==> src/rtl/life_engine_if.sv <==
// Command, edit and status signals of the Game-of-Life engine.
// The engine sits on the slave side; the controller drives the master side.
interface life_engine_if #(
   parameter int unsigned LOG_W = 4,
   parameter int unsigned LOG_H = 3
);
   localparam int unsigned AW = LOG_W + LOG_H;

   logic          cmd_valid;
   logic [1:0]    cmd_op;
   logic          cmd_ready;
   logic          wrap;
   logic [8:0]    birth_mask;
   logic [8:0]    survive_mask;
   logic          rand_bit;
   logic [AW-1:0] rd_addr;
   logic          rd_data;
   logic          wr_en;
   logic [AW-1:0] wr_addr;
   logic          wr_data;
   logic          busy;
   logic          done;
   logic [15:0]   generation;
   logic [AW:0]   pop_count;

   modport master (
      output cmd_valid, cmd_op, wrap, birth_mask, survive_mask, rand_bit,
             rd_addr, wr_en, wr_addr, wr_data,
      input  cmd_ready, rd_data, busy, done, generation, pop_count
   );

   modport slave (
      input  cmd_valid, cmd_op, wrap, birth_mask, survive_mask, rand_bit,
             rd_addr, wr_en, wr_addr, wr_data,
      output cmd_ready, rd_data, busy, done, generation, pop_count
   );
endinterface

==> src/rtl/life_engine.sv <==
// Double-banked cellular automaton engine: seeds or clears the board, or computes
// one generation cell-by-cell (8 neighbour reads, 1 commit), then swaps banks.
module life_engine #(
   parameter int unsigned LOG_W = 4,
   parameter int unsigned LOG_H = 3
) (
   input  logic         clk,
   input  logic         reset,
   life_engine_if.slave bus
);
   localparam int unsigned W  = 1 << LOG_W;
   localparam int unsigned H  = 1 << LOG_H;
   localparam int unsigned N  = W * H;
   localparam int unsigned AW = LOG_W + LOG_H;

   typedef enum logic [2:0] {
      S_IDLE, S_SEED, S_COUNT, S_COMMIT, S_FLIP
   } state_t;

   state_t        r_state;
   logic          r_cur;
   logic [N-1:0]  r_bank_a;
   logic [N-1:0]  r_bank_b;
   logic [AW-1:0] r_idx;
   logic [2:0]    r_nb;
   logic [3:0]    r_count;
   logic          r_wrap;
   logic [8:0]    r_birth;
   logic [8:0]    r_survive;
   logic          r_rand_op;
   logic [AW:0]   r_acc;
   logic          r_busy;
   logic          r_done;
   logic [15:0]   r_gen;
   logic [AW:0]   r_pop;

   logic [N-1:0]  w_cur_bank;
   logic          w_last;
   logic          w_seed_bit;
   logic [LOG_W:0] w_dx;
   logic [LOG_H:0] w_dy;
   logic [LOG_W:0] w_nx;
   logic [LOG_H:0] w_ny;
   logic          w_nb_oob;
   logic [AW-1:0] w_nb_addr;
   logic          w_nb_live;
   logic          w_self;
   logic          w_next;
   logic          w_we;
   logic          w_wsel;
   logic [AW-1:0] w_waddr;
   logic          w_wdata;

   assign w_cur_bank = r_cur ? r_bank_b : r_bank_a;
   assign w_last     = (r_idx == AW'(N - 1));
   assign w_seed_bit = r_rand_op & bus.rand_bit;

   // Neighbour offsets as (dx, dy); -1 is all-ones in the extended coordinate
   always_comb begin
      w_dx = '0;
      w_dy = '0;
      case (r_nb)
         3'd0: begin w_dx = '1;                w_dy = (LOG_H+1)'(1); end
         3'd1: begin w_dx = '0;                w_dy = (LOG_H+1)'(1); end
         3'd2: begin w_dx = (LOG_W+1)'(1);     w_dy = (LOG_H+1)'(1); end
         3'd3: begin w_dx = '1;                w_dy = '0;            end
         3'd4: begin w_dx = (LOG_W+1)'(1);     w_dy = '0;            end
         3'd5: begin w_dx = '1;                w_dy = '1;            end
         3'd6: begin w_dx = '0;                w_dy = '1;            end
         default: begin w_dx = (LOG_W+1)'(1);  w_dy = '1;            end
      endcase
   end

   // The extra top bit flags a step off either edge; the low bits already hold the wrapped coordinate
   assign w_nx      = {1'b0, r_idx[LOG_W-1:0]} + w_dx;
   assign w_ny      = {1'b0, r_idx[AW-1:LOG_W]} + w_dy;
   assign w_nb_oob  = w_nx[LOG_W] | w_ny[LOG_H];
   assign w_nb_addr = {w_ny[LOG_H-1:0], w_nx[LOG_W-1:0]};
   assign w_nb_live = w_cur_bank[w_nb_addr] & (r_wrap | ~w_nb_oob);

   assign w_self = w_cur_bank[r_idx];
   assign w_next = w_self ? r_survive[r_count] : r_birth[r_count];

   // Single bank write port shared by host edits, seeding and commit
   always_comb begin
      w_we    = 1'b0;
      w_wsel  = r_cur;
      w_waddr = bus.wr_addr;
      w_wdata = bus.wr_data;
      case (r_state)
         S_IDLE: w_we = bus.wr_en;
         S_SEED: begin
            w_we    = 1'b1;
            w_waddr = r_idx;
            w_wdata = w_seed_bit;
         end
         S_COMMIT: begin
            w_we    = 1'b1;
            w_wsel  = ~r_cur;
            w_waddr = r_idx;
            w_wdata = w_next;
         end
         default: w_we = 1'b0;
      endcase
   end

   always_ff @(posedge clk or posedge reset) begin
      if (reset) begin
         r_bank_a <= '0;
         r_bank_b <= '0;
      end else if (w_we) begin
         if (w_wsel) r_bank_b[w_waddr] <= w_wdata;
         else        r_bank_a[w_waddr] <= w_wdata;
      end
   end

   // Command sequencer
   always_ff @(posedge clk or posedge reset) begin
      if (reset) begin
         r_state   <= S_IDLE;
         r_cur     <= 1'b0;
         r_idx     <= '0;
         r_nb      <= '0;
         r_count   <= '0;
         r_wrap    <= 1'b0;
         r_birth   <= '0;
         r_survive <= '0;
         r_rand_op <= 1'b0;
         r_acc     <= '0;
         r_busy    <= 1'b0;
         r_done    <= 1'b0;
         r_gen     <= '0;
         r_pop     <= '0;
      end else begin
         r_done <= 1'b0;
         case (r_state)
            S_IDLE: begin
               if (bus.cmd_valid) begin
                  r_wrap    <= bus.wrap;
                  r_birth   <= bus.birth_mask;
                  r_survive <= bus.survive_mask;
                  r_idx     <= '0;
                  r_nb      <= '0;
                  r_count   <= '0;
                  r_acc     <= '0;
                  case (bus.cmd_op)
                     2'd0, 2'd1: begin
                        r_rand_op <= bus.cmd_op[0];
                        r_state   <= S_SEED;
                        r_busy    <= 1'b1;
                     end
                     2'd2: begin
                        r_state <= S_COUNT;
                        r_busy  <= 1'b1;
                     end
                     default: r_done <= 1'b1;
                  endcase
               end
            end
            S_SEED: begin
               r_acc <= r_acc + (AW+1)'(w_seed_bit);
               if (w_last) begin
                  r_state <= S_IDLE;
                  r_busy  <= 1'b0;
                  r_done  <= 1'b1;
                  r_gen   <= '0;
                  r_pop   <= r_acc + (AW+1)'(w_seed_bit);
               end else begin
                  r_idx <= r_idx + AW'(1);
               end
            end
            S_COUNT: begin
               r_count <= r_count + 4'(w_nb_live);
               r_nb    <= r_nb + 3'd1;
               if (r_nb == 3'd7) r_state <= S_COMMIT;
            end
            S_COMMIT: begin
               r_acc <= r_acc + (AW+1)'(w_next);
               if (w_last) begin
                  r_state <= S_FLIP;
               end else begin
                  r_idx   <= r_idx + AW'(1);
                  r_nb    <= '0;
                  r_count <= '0;
                  r_state <= S_COUNT;
               end
            end
            S_FLIP: begin
               r_cur   <= ~r_cur;
               r_gen   <= r_gen + 16'd1;
               r_pop   <= r_acc;
               r_state <= S_IDLE;
               r_busy  <= 1'b0;
               r_done  <= 1'b1;
            end
            default: begin
               r_state <= S_IDLE;
               r_busy  <= 1'b0;
            end
         endcase
      end
   end

   assign bus.cmd_ready  = ~r_busy;
   assign bus.busy       = r_busy;
   assign bus.done       = r_done;
   assign bus.generation = r_gen;
   assign bus.pop_count  = r_pop;
   assign bus.rd_data    = w_cur_bank[bus.rd_addr];

endmodule

==> src/flat_wrapper.sv <==
// flat-port wrapper written by rule: the top's interface ports become plain ports
module life_engine_flat 
#(
   parameter int unsigned LOG_W = 4,
   parameter int unsigned LOG_H = 3
)
  (clk, reset, bus_cmd_valid, bus_cmd_op, bus_wrap, bus_birth_mask, bus_survive_mask, bus_rand_bit, bus_rd_addr, bus_wr_en, bus_wr_addr, bus_wr_data, bus_cmd_ready, bus_rd_data, bus_busy, bus_done, bus_generation, bus_pop_count);
  life_engine_if #(.LOG_W(LOG_W), .LOG_H(LOG_H)) bus_i ();
  input  logic clk;
  input  logic reset;
  input wire logic [$bits(bus_i.cmd_valid)-1:0] bus_cmd_valid;
  input wire logic [$bits(bus_i.cmd_op)-1:0] bus_cmd_op;
  input wire logic [$bits(bus_i.wrap)-1:0] bus_wrap;
  input wire logic [$bits(bus_i.birth_mask)-1:0] bus_birth_mask;
  input wire logic [$bits(bus_i.survive_mask)-1:0] bus_survive_mask;
  input wire logic [$bits(bus_i.rand_bit)-1:0] bus_rand_bit;
  input wire logic [$bits(bus_i.rd_addr)-1:0] bus_rd_addr;
  input wire logic [$bits(bus_i.wr_en)-1:0] bus_wr_en;
  input wire logic [$bits(bus_i.wr_addr)-1:0] bus_wr_addr;
  input wire logic [$bits(bus_i.wr_data)-1:0] bus_wr_data;
  output wire logic [$bits(bus_i.cmd_ready)-1:0] bus_cmd_ready;
  output wire logic [$bits(bus_i.rd_data)-1:0] bus_rd_data;
  output wire logic [$bits(bus_i.busy)-1:0] bus_busy;
  output wire logic [$bits(bus_i.done)-1:0] bus_done;
  output wire logic [$bits(bus_i.generation)-1:0] bus_generation;
  output wire logic [$bits(bus_i.pop_count)-1:0] bus_pop_count;
  assign bus_i.cmd_valid = bus_cmd_valid;
  assign bus_i.cmd_op = bus_cmd_op;
  assign bus_i.wrap = bus_wrap;
  assign bus_i.birth_mask = bus_birth_mask;
  assign bus_i.survive_mask = bus_survive_mask;
  assign bus_i.rand_bit = bus_rand_bit;
  assign bus_i.rd_addr = bus_rd_addr;
  assign bus_i.wr_en = bus_wr_en;
  assign bus_i.wr_addr = bus_wr_addr;
  assign bus_i.wr_data = bus_wr_data;
  assign bus_cmd_ready = bus_i.cmd_ready;
  assign bus_rd_data = bus_i.rd_data;
  assign bus_busy = bus_i.busy;
  assign bus_done = bus_i.done;
  assign bus_generation = bus_i.generation;
  assign bus_pop_count = bus_i.pop_count;
  life_engine #(.LOG_W(LOG_W), .LOG_H(LOG_H)) u_core (.clk(clk), .reset(reset), .bus(bus_i));
endmodule
==> config.mk <==
export PLATFORM = ihp-sg13g2
export DESIGN_NAME = life_engine_flat
export DESIGN_NICKNAME = d
export VERILOG_FILES = /design/src/rtl/life_engine_if.sv /design/src/rtl/life_engine.sv /design/src/flat_wrapper.sv
export SDC_FILE = /design/constraint.sdc
export NUM_CORES = 1
export LEC_CHECK = 0
export BUFFER_PORTS_ARGS = -buffer_cell sg13g2_buf_2
export CORE_MARGIN = 35
export CORE_UTILIZATION = 57
export DETAILED_ROUTE_END_ITERATION = 8
export GPL_TIMING_DRIVEN = 0
export HOLD_SLACK_MARGIN = 0.02
export PLACE_DENSITY_LB_ADDON = 0.3
export SLEW_MARGIN = 20
export SYNTH_ARGS = -nofsm -noshare
export SYNTH_HDL_FRONTEND = slang
export SYNTH_SLANG_ARGS = --single-unit
==> constraint.sdc <==
create_clock -name clk -period 6.7 [get_ports clk]
set_clock_uncertainty 0.2 [all_clocks]
set_input_delay 1.34 -clock clk [delete_from_list [all_inputs] [get_ports clk]]
set_output_delay 1.34 -clock clk [all_outputs]
set_load 0.1 [all_outputs]
==> impl_metrics.ini, run 1 <==
[run_status]
run_status = finished clean

[floorplan]
die_x_um = 336
start_util = 0.581
die_area_mm2 = 0.113
row_count = 69
core_mm2 = 0.0694
num_tap_cells = 0
ioPinCount = 69
die_y_um = 336

[setup_path]
cp_num_cells = 23
worstRegToRegCells = 20
crit_chain = buf_4, buf_8, buf_1, buf_8, buf_2, buf_8, buf_1, buf_8, buf_1, buf_8, buf_1, buf_2, buf_2, buf_1, buf_2, mux4_1, mux4_1, mux2_1, nor2_1, a21oi_1, a21oi_1, a21oi_1, buf_2
r2r_end = u_core.r_count[1]
arrival_ps = 4890
critPathTopFamily = buffers and inverters
cp_slowest_cell = buf_1
endpoint = bus_rd_data
critPathMaxFanout = 8
critPathKind = register to output port
startpoint = u_core.r_cur
critPathLaunchType = register
worstPathRequired_ps = 5160
r2r_start = u_core.r_cur
path_buf_inv = 16
r2r_slack_ps = 1850
cp_slowest_stage_delay_ps = 310
worstSetupEndpointType = output port

[cts]
postCtsSetupBuffers = 0
clkSinkCount = 328
path_clk_slew_ps = 30
htree_levels = 3
clk_latency_ps = 350
clk_path_buf_depth = 3
cts_hold_buf = 0
root_buffer = buf_8
cts_buffers = 50
cts_tree = built

[sta]
drv_fanout = 0
finalCritPeriodShare = 0.960
rsz0062_at_grt = no
finalCriticalPeriod_ps = 6430
fmax_ghz = 0.155
slew_headroom = 0.763
tightestPinTransition_ps = 594
setup_tns_ps = 0
setup_viol = 0
hold_viol_final = 0
holdWs_ps = 95.0
finalMaxSlewViolations = 0

[yosys]
syn_inst = 2164
avgSynthCellArea_um2 = 18.6
yosysWarningCount = 1
ys.flop_type = dfrbpq_1
synth_cell_type_count = 36
syn-num-nets = 2205
ys_seq_area_frac = 0.399
synth_area_mm2 = 0.0403
synth-seq-cells = 328

[place]
place_area_mm2 = 0.0424
dp_hpwl_um = 92700
place_congestion = 0.586
dpl.cell_count = 2440
io_buffers = 62

[grt]
antenna_found_initial = 0
grt_pass1_wl_um = 165000
grt_overflow = 0
grt_pass1_vias = 18900
grt_max_degree = 9
track_usage = 0.132

[cells_and_area]
fillers = 3228
diodes = 0
design_area_mm2 = 0.0448
fin_nets = 2533
syn_to_final_growth_pct = 11.2
final_cell_mix = mux2_1 (414), buf_1 (338), dfrbpq_1 (328)
final_common_cell = mux2_1
drive_above_1_share = 0.101
layout.cells.non_filler = 2497

[route]
wl_metal3_um = 52700
drt_first_pass_iters = 9
drtAntennaViolNets = 0
vias = 19800
wl_um = 118000
viasPerCell = 7.95
metal4RoutedLength_um = 14300
wire_per_inst_um = 47.1
post-route-drc-count = 0
drt_iter0_drc = 1810
routedLengthmetal2_um = 48600

[power]
ir_drop_mv = 4.65
p_leak_nw = 1840
power_density_mw_per_mm2 = 190

[min_path]
hold_class = register to register

[job]
cap_violations = 0
worst register-to-register path, stage delays in order (launching register included):
cell	delay, ps
dfrbpq_1	170
buf_4	120
buf_8	100
buf_1	230
buf_8	160
buf_2	200
buf_8	130
buf_1	280
buf_4	210
buf_1	270
buf_4	220
buf_1	360
buf_4	250
buf_1	350
mux2_1	280
mux4_1	260
a22oi_1	160
nand3_1	110
a21oi_1	360
nor3_1	140
mux2_1	160
sequential cells by signal, summed over array words and instances (netlist names), 3 cells and up:
register               count
u_core.r_acc               8
u_core.r_count             4
u_core.r_survive           9
u_core.r_birth             9
u_core.bus.pop_count       8
u_core.r_state             3
u_core.bus.generation     16
u_core.r_idx               7
u_core.r_bank_a          128
u_core.r_nb                3
u_core.r_bank_b          128
kinds of logic after synthesis:
kind of cell	after synthesis	synth area share
muxes	555	0.320
and+or+nand+nor	696	0.139
xor gates and xnor gates	17	0.00612
DFF	328	0.399
buffers and inverters	291	0.0697
AOI/OAI and AO/OA	277	0.0673
cell type report:
class	count	area (µm²)	share of cell area
clock buffer	57	2390	0.0533
timing repair buffer	276	2120	0.0474
inverter	45	250	0.00558
multi-input combinational	1545	21400	0.478
sequential	328	16100	0.358
buffer	246	2560	0.0571
metrics by stage:
stage | total power [W] | utilization | setup slack, ps
floorplan | 0.00560 | - | 1810
global placement | 0.00641 | 0.589 | 938
detailed placement | 0.00668 | 0.612 | 284
CTS | 0.00840 | 0.646 | 51.4
global route | 0.00872 | 0.646 | 145
finish | 0.00853 | 0.646 | 266
power by group:
group / switching [W] / internal [W]
Sequential: 0.000149 / 0.00304
Clock: 0.000600 / 0.00113
Combinational: 0.00189 / 0.00172
Total: 0.00264 / 0.00589
Yosys cell counts, types with 25 or more instances:
cell type	n	area, µm²
nor2_1	156	1130
buf_4	49	711
nand3_1	42	381
dfrbpq_1	328	16100
and2_1	51	463
mux2_1	414	7510
nor3_1	25	227
buf_2	49	445
buf_1	129	936
nand2b_1	33	299
o21ai_1	108	980
a22oi_1	27	293
nand2_1	317	2300
a21oi_1	109	989
inv_1	43	234
mux4_1	141	5370
worst min path at each step:
| stage | start | endpoint | slack, ps | cells past startpoint |
|---|---|---|---|---|
| after CTS | u_core.bus.pop_count[1] | u_core.bus.pop_count[1] | 100 | 2 |
| after detailed placement | u_core.bus.pop_count[1] | u_core.bus.pop_count[1] | 90 | 2 |
| final | u_core.bus.pop_count[1] | u_core.bus.pop_count[1] | 100 | 2 |
| after floorplan | u_core.r_acc[1] | u_core.r_acc[1] | 90 | 2 |
| after global routing | u_core.bus.pop_count[0] | u_core.bus.pop_count[0] | 120 | 2 |
| after global placement | u_core.bus.generation[15] | u_core.bus.generation[15] | 80 | 1 |
layer usage:
layer / global-route usage / share of wire / vias to the layer above
Metal5: 0.00535 / 0.016 / -
Metal4: 0.0289 / 0.12 / 145
Metal3: 0.213 / 0.45 / 1518
Metal2: 0.289 / 0.41 / 9457
Metal1: - / - / 8727
timing repair:
| action | in CTS | in global routing |
|---|---|---|
| endpoints found under the hold margin | 0 | 0 |
| gates resized for setup | 1 | 4 |
| setup endpoints to repair | 1 | 1 |
| pin swaps | 0 | 0 |
No activity file was read; power rests on OpenSTA's default activity.
==> run 2: changes to the inputs <==
Settings changed: CORE_UTILIZATION 57 to 63.
Clock period 6.7 ns to 6.3 ns, I/O delays scaled along.
==> run 2 against run 1 <==
First-iteration DRC count increased by 19%. Critical path type unchanged. Register-to-register slack worse by 230 ps. Global-route usage increased by 1.1 points. Non-clock buffer count shrank 2. Highest routed layer unchanged. Final cell count is essentially flat. Worst setup slack worse by 180 ps. Flip-flop and latch count did not move. Sequential share of layout area about the same. Critical path depth is the same.
==> impl_metrics.ini, run 2 (synthesized netlist as in run 1, its figures left out) <==
[run_status]
run_status = finished clean

[power]
power_w = 0.00911
ir_drop_mv = 6.64
power_density_mw_per_mm2 = 203
p_leak_nw = 1460

[place]
io_buffers = 62
dpl.cell_count = 2438
place_congestion = 0.594
dp_hpwl_um = 92500

[cells_and_area]
fin_nets = 2531
fillers = 2664
final_common_cell = mux2_1
drive_above_1_share = 0.102
syn_to_final_growth_pct = 11.2
diodes = 0
final_cell_mix = mux2_1 (414), buf_1 (334), dfrbpq_1 (328)
layout.cells.non_filler = 2495

[floorplan]
die_y_um = 323
num_tap_cells = 0
core_mm2 = 0.0630
row_count = 66
die_x_um = 323
ioPinCount = 69
start_util = 0.640
die_area_mm2 = 0.104

[route]
wire_per_inst_um = 47.3
post-route-drc-count = 0
vias = 20100
drt_iter0_drc = 2162
drt_first_pass_iters = 5
drtAntennaViolNets = 0
wl_um = 118000
viasPerCell = 8.06

[cts]
htree_levels = 3
cts_buffers = 50
clk_latency_ps = 340
clkSinkCount = 328
path_clk_slew_ps = 30
postCtsSetupBuffers = 0
root_buffer = buf_8
cts_tree = built
clk_path_buf_depth = 3

[setup_path]
critPathMaxFanout = 8
r2r_start = u_core.r_idx[0]
arrival_ps = 4750
r2r_end = u_core.r_bank_a[85]
critPathLaunchType = register
worstPathRequired_ps = 4840
r2r_slack_ps = 1620
endpoint = bus_rd_data
worstSetupEndpointType = output port
critPathKind = register to output port
startpoint = u_core.r_cur
worstRegToRegCells = 22

[grt]
track_usage = 0.143
busiest_layer = Metal2
grt_use_metal4 = 0.0378
antenna_found_initial = 0
grt_pass1_wl_um = 165000
grt_pass1_vias = 18900
gr-usage-metal2 = 0.315
grt_max_degree = 9
grt_overflow = 0
use_metal3 = 0.225

[sta]
setup_viol = 0
drv_fanout = 0
finalCritPeriodShare = 0.986
finalCriticalPeriod_ps = 6210
rsz0062_at_grt = no
hold_viol_final = 0
finalMaxSlewViolations = 0
fmax_ghz = 0.161
slew_headroom = 0.749
tightestPinTransition_ps = 628
setup_tns_ps = 0

[min_path]
hold_class = register to register

[job]
cap_violations = 0
run 2: cell types whose count changed in the layout (fill, tap and decap cells not counted):
cell	delta
buf_1	-4
buf_2	+2
run 2: worst max-delay path: stages (launching register included):
cell and delay [ps]:
dfrbpq_1 170, buf_4 130, buf_8 100, buf_1 230
buf_8 160, buf_2 210, buf_8 140, buf_1 290
buf_8 170, buf_2 200, buf_8 140, buf_1 230
buf_2 190, buf_2 230, buf_1 230, buf_2 290
mux4_1 190, mux4_1 240, mux2_1 150, nor2_1 120
a21oi_1 100, a21oi_1 190, a21oi_1 100, buf_2 200
run 2: worst min path at each step:
stage                                         start                   endpoint  slack (ps)  depth (start not counted)
final                     u_core.bus.generation[15]  u_core.bus.generation[15]          90                          1
after global placement    u_core.bus.generation[15]  u_core.bus.generation[15]          80                          1
after global routing      u_core.bus.generation[15]  u_core.bus.generation[15]         110                          1
after detailed placement  u_core.bus.generation[15]  u_core.bus.generation[15]          90                          1
after CTS                 u_core.bus.generation[15]  u_core.bus.generation[15]         100                          1
after floorplan                     u_core.r_acc[1]            u_core.r_acc[1]          90                          2
run 2: area by class of cell:
| cell class | instances | area (µm²) | area share |
|---|---|---|---|
| flip-flops and latches | 328 | 16100 | 0.358 |
| multi-input cells | 1545 | 21400 | 0.478 |
| repair buffers | 274 | 2110 | 0.0472 |
| inverters | 45 | 250 | 0.00559 |
| plain buffers | 246 | 2560 | 0.0572 |
| clock buffers | 57 | 2390 | 0.0533 |
run 2: stage by stage:
stage	hold WS, ps	utilization	worst slack (ps)	area, µm²
final	92.4	0.712	91.2	44800
after global routing	111	0.712	42.7	44800
after CTS	95.1	0.712	125	44800
after detailed placement	86.7	0.674	27.6	42400
after global placement	79.7	0.649	632	40900
after floorplan	87.1	-	1570	40300
run 2: power by group:
group	switching [W]	internal [W]
clock	0.000658	0.00120
combinational	0.00202	0.00183
sequential	0.000161	0.00323
total	0.00284	0.00626
run 2: per-layer routing:
metal   wire length (µm)  up-vias
Metal4             17000      162
Metal3             51300     1776
Metal2             47500     9453
Metal1                 -     8731
Metal5              2430        -
run 2: repair_timing:
item / in CTS / in global routing
resized for setup: 5 / 2
setup endpoints to repair: 1 / 1
hold endpoints to repair: 0 / 0
hold buffers: 0 / 0
==> run 3: changes to the inputs <==
Settings changed: PLACE_DENSITY from default to 0.82, PLACE_DENSITY_LB_ADDON 0.3 to default.
==> run 3 against run 2 <==
Core utilization hardly changed. Maximum frequency rose by 1.6%. Final cell count hardly changed. Clock power about the same. Worst setup slack improved by 99 ps. Flip-flop and latch count stayed put. Critical endpoint unchanged.
==> impl_metrics.ini, run 3 (synthesized netlist as in run 1, its figures left out) <==
[setup_path]
worstPathRequired_ps = 4840
critPathKind = register to output port
arrival_ps = 4650
worstSetupEndpointType = output port
worstRegToRegCells = 22
r2r_start = u_core.r_cur
critPathLaunchType = register
r2r_slack_ps = 1450
critPathMaxFanout = 8
r2r_end = u_core.r_bank_a[12]

[floorplan]
core_mm2 = 0.0630
die_x_um = 323
die_y_um = 323
row_count = 66
num_tap_cells = 0
die_area_mm2 = 0.104
ioPinCount = 69
start_util = 0.640

[sta]
rsz0062_at_grt = no
finalMaxSlewViolations = 0
holdWs_ps = 98.8
fmax_ghz = 0.164
finalCritPeriodShare = 0.970
drv_fanout = 0
hold_viol_final = 0
tightestPinTransition_ps = 618
finalCriticalPeriod_ps = 6110
setup_ws_ps = 190
slew_headroom = 0.754
setup_viol = 0

[cts]
cts_resized = 5
postCtsSetupBuffers = 0
clkSinkCount = 328
root_buffer = buf_8
path_clk_slew_ps = 30
cts_tree = built
cts_buffers = 50
clk_latency_ps = 340
clk_path_buf_depth = 3
cts_hold_buf = 0
htree_levels = 3

[route]
drtAntennaViolNets = 0
drt_iter0_drc = 2255
viasPerCell = 8.12
wl_metal3_um = 50700
metal4RoutedLength_um = 17900
vias = 20300
highest_layer = Metal5
routedLengthmetal2_um = 47100
wire_per_inst_um = 47.4
drt_first_pass_iters = 8
wl_um = 118000
post-route-drc-count = 0

[cells_and_area]
final_common_cell = mux2_1
syn_to_final_growth_pct = 11.2
drive_above_1_share = 0.102
post-route-util = 0.712
design_area_mm2 = 0.0448
diodes = 0
final_cell_mix = mux2_1 (414), buf_1 (335), dfrbpq_1 (328)
fin_nets = 2533

[grt]
grt_pass1_wl_um = 166000
track_usage = 0.144
antenna_found_initial = 1
grt_max_degree = 9
grt_overflow = 0
grt_pass1_vias = 18900

[min_path]
hold_class = register to register
worstHoldStart = u_core.bus.generation[15]
hold-path-endpoint = u_core.bus.generation[15]
hold_depth = 1

[power]
p_leak_nw = 1460
power_density_mw_per_mm2 = 203
ir_drop_mv = 3.03

[place]
dp_hpwl_um = 91200
io_buffers = 62
place_area_mm2 = 0.0424
pre_cts_ws_ps = -16.3
place_congestion = 0.598

[job]
cap_violations = 0

[run_status]
run_status = finished clean
==> run 3: cell types whose count changed in the layout (fill, tap and decap cells not counted), sizes merged <==
cell,change
buf,+2
==> run 3: worst max path at each step <==
| stage | endpoint | slack (ps) | depth (start not counted) | startpoint |
|---|---|---|---|---|
| after floorplan | bus_rd_data | 1570 | 9 | bus_rd_addr[1] |
| after global placement | u_core.bus.generation[13] | 700 | 2 | reset |
| after detailed placement | bus_rd_data | -20 | 23 | u_core.r_cur |
| after CTS | bus_rd_data | 80 | 23 | u_core.r_cur |
| after global routing | bus_rd_data | 130 | 23 | u_core.r_cur |
| final | bus_rd_data | 190 | 23 | u_core.r_cur |
==> run 3: routing by layer <==
layer / vias up / GRT usage
Metal5: - / 0.00623
Metal4: 206 / 0.0421
Metal3: 1840 / 0.224
Metal2: 9499 / 0.318
Metal1: 8726 / -
==> run 3: worst max-delay path, cell delays in order (launching register included) <==
cell and delay (ps):
dfrbpq_1 170, buf_4 130, buf_8 100, buf_1 230, buf_8 160, buf_2 220, buf_8 140, buf_2 200
buf_8 140, buf_2 200, buf_8 140, buf_1 250, buf_2 190, buf_2 240, buf_1 230, buf_2 270
mux4_1 190, mux4_1 250, mux2_1 150, nor2_1 110, a21oi_1 100, a21oi_1 200, a21oi_1 100, buf_2 200
==> run 3: final cells by class <==
| cell class | count | area, µm² |
|---|---|---|
| fillers | 2643 | 18100 |
| inverters | 45 | 250 |
| plain buffers | 246 | 2560 |
| clock buffers | 57 | 2390 |
| multi-input cells | 1545 | 21400 |
| repair buffers | 276 | 2130 |
| flip-flops and latches | 328 | 16100 |
==> run 3: metrics by stage <==
step	setup TNS [ps]	total power, W	instances
global placement	0	0.00679	2226
floorplan	0	0.00596	2164
finish	0	0.00911	2497
CTS	0	0.00893	2497
global route	0	0.00929	2497
detailed placement	-16.3	0.00708	2440
==> run 3: power by group <==
part,switching [W],internal (W)
clock,0.000659,0.00120
sequential,0.000160,0.00323
combinational,0.00203,0.00183
total,0.00285,0.00626
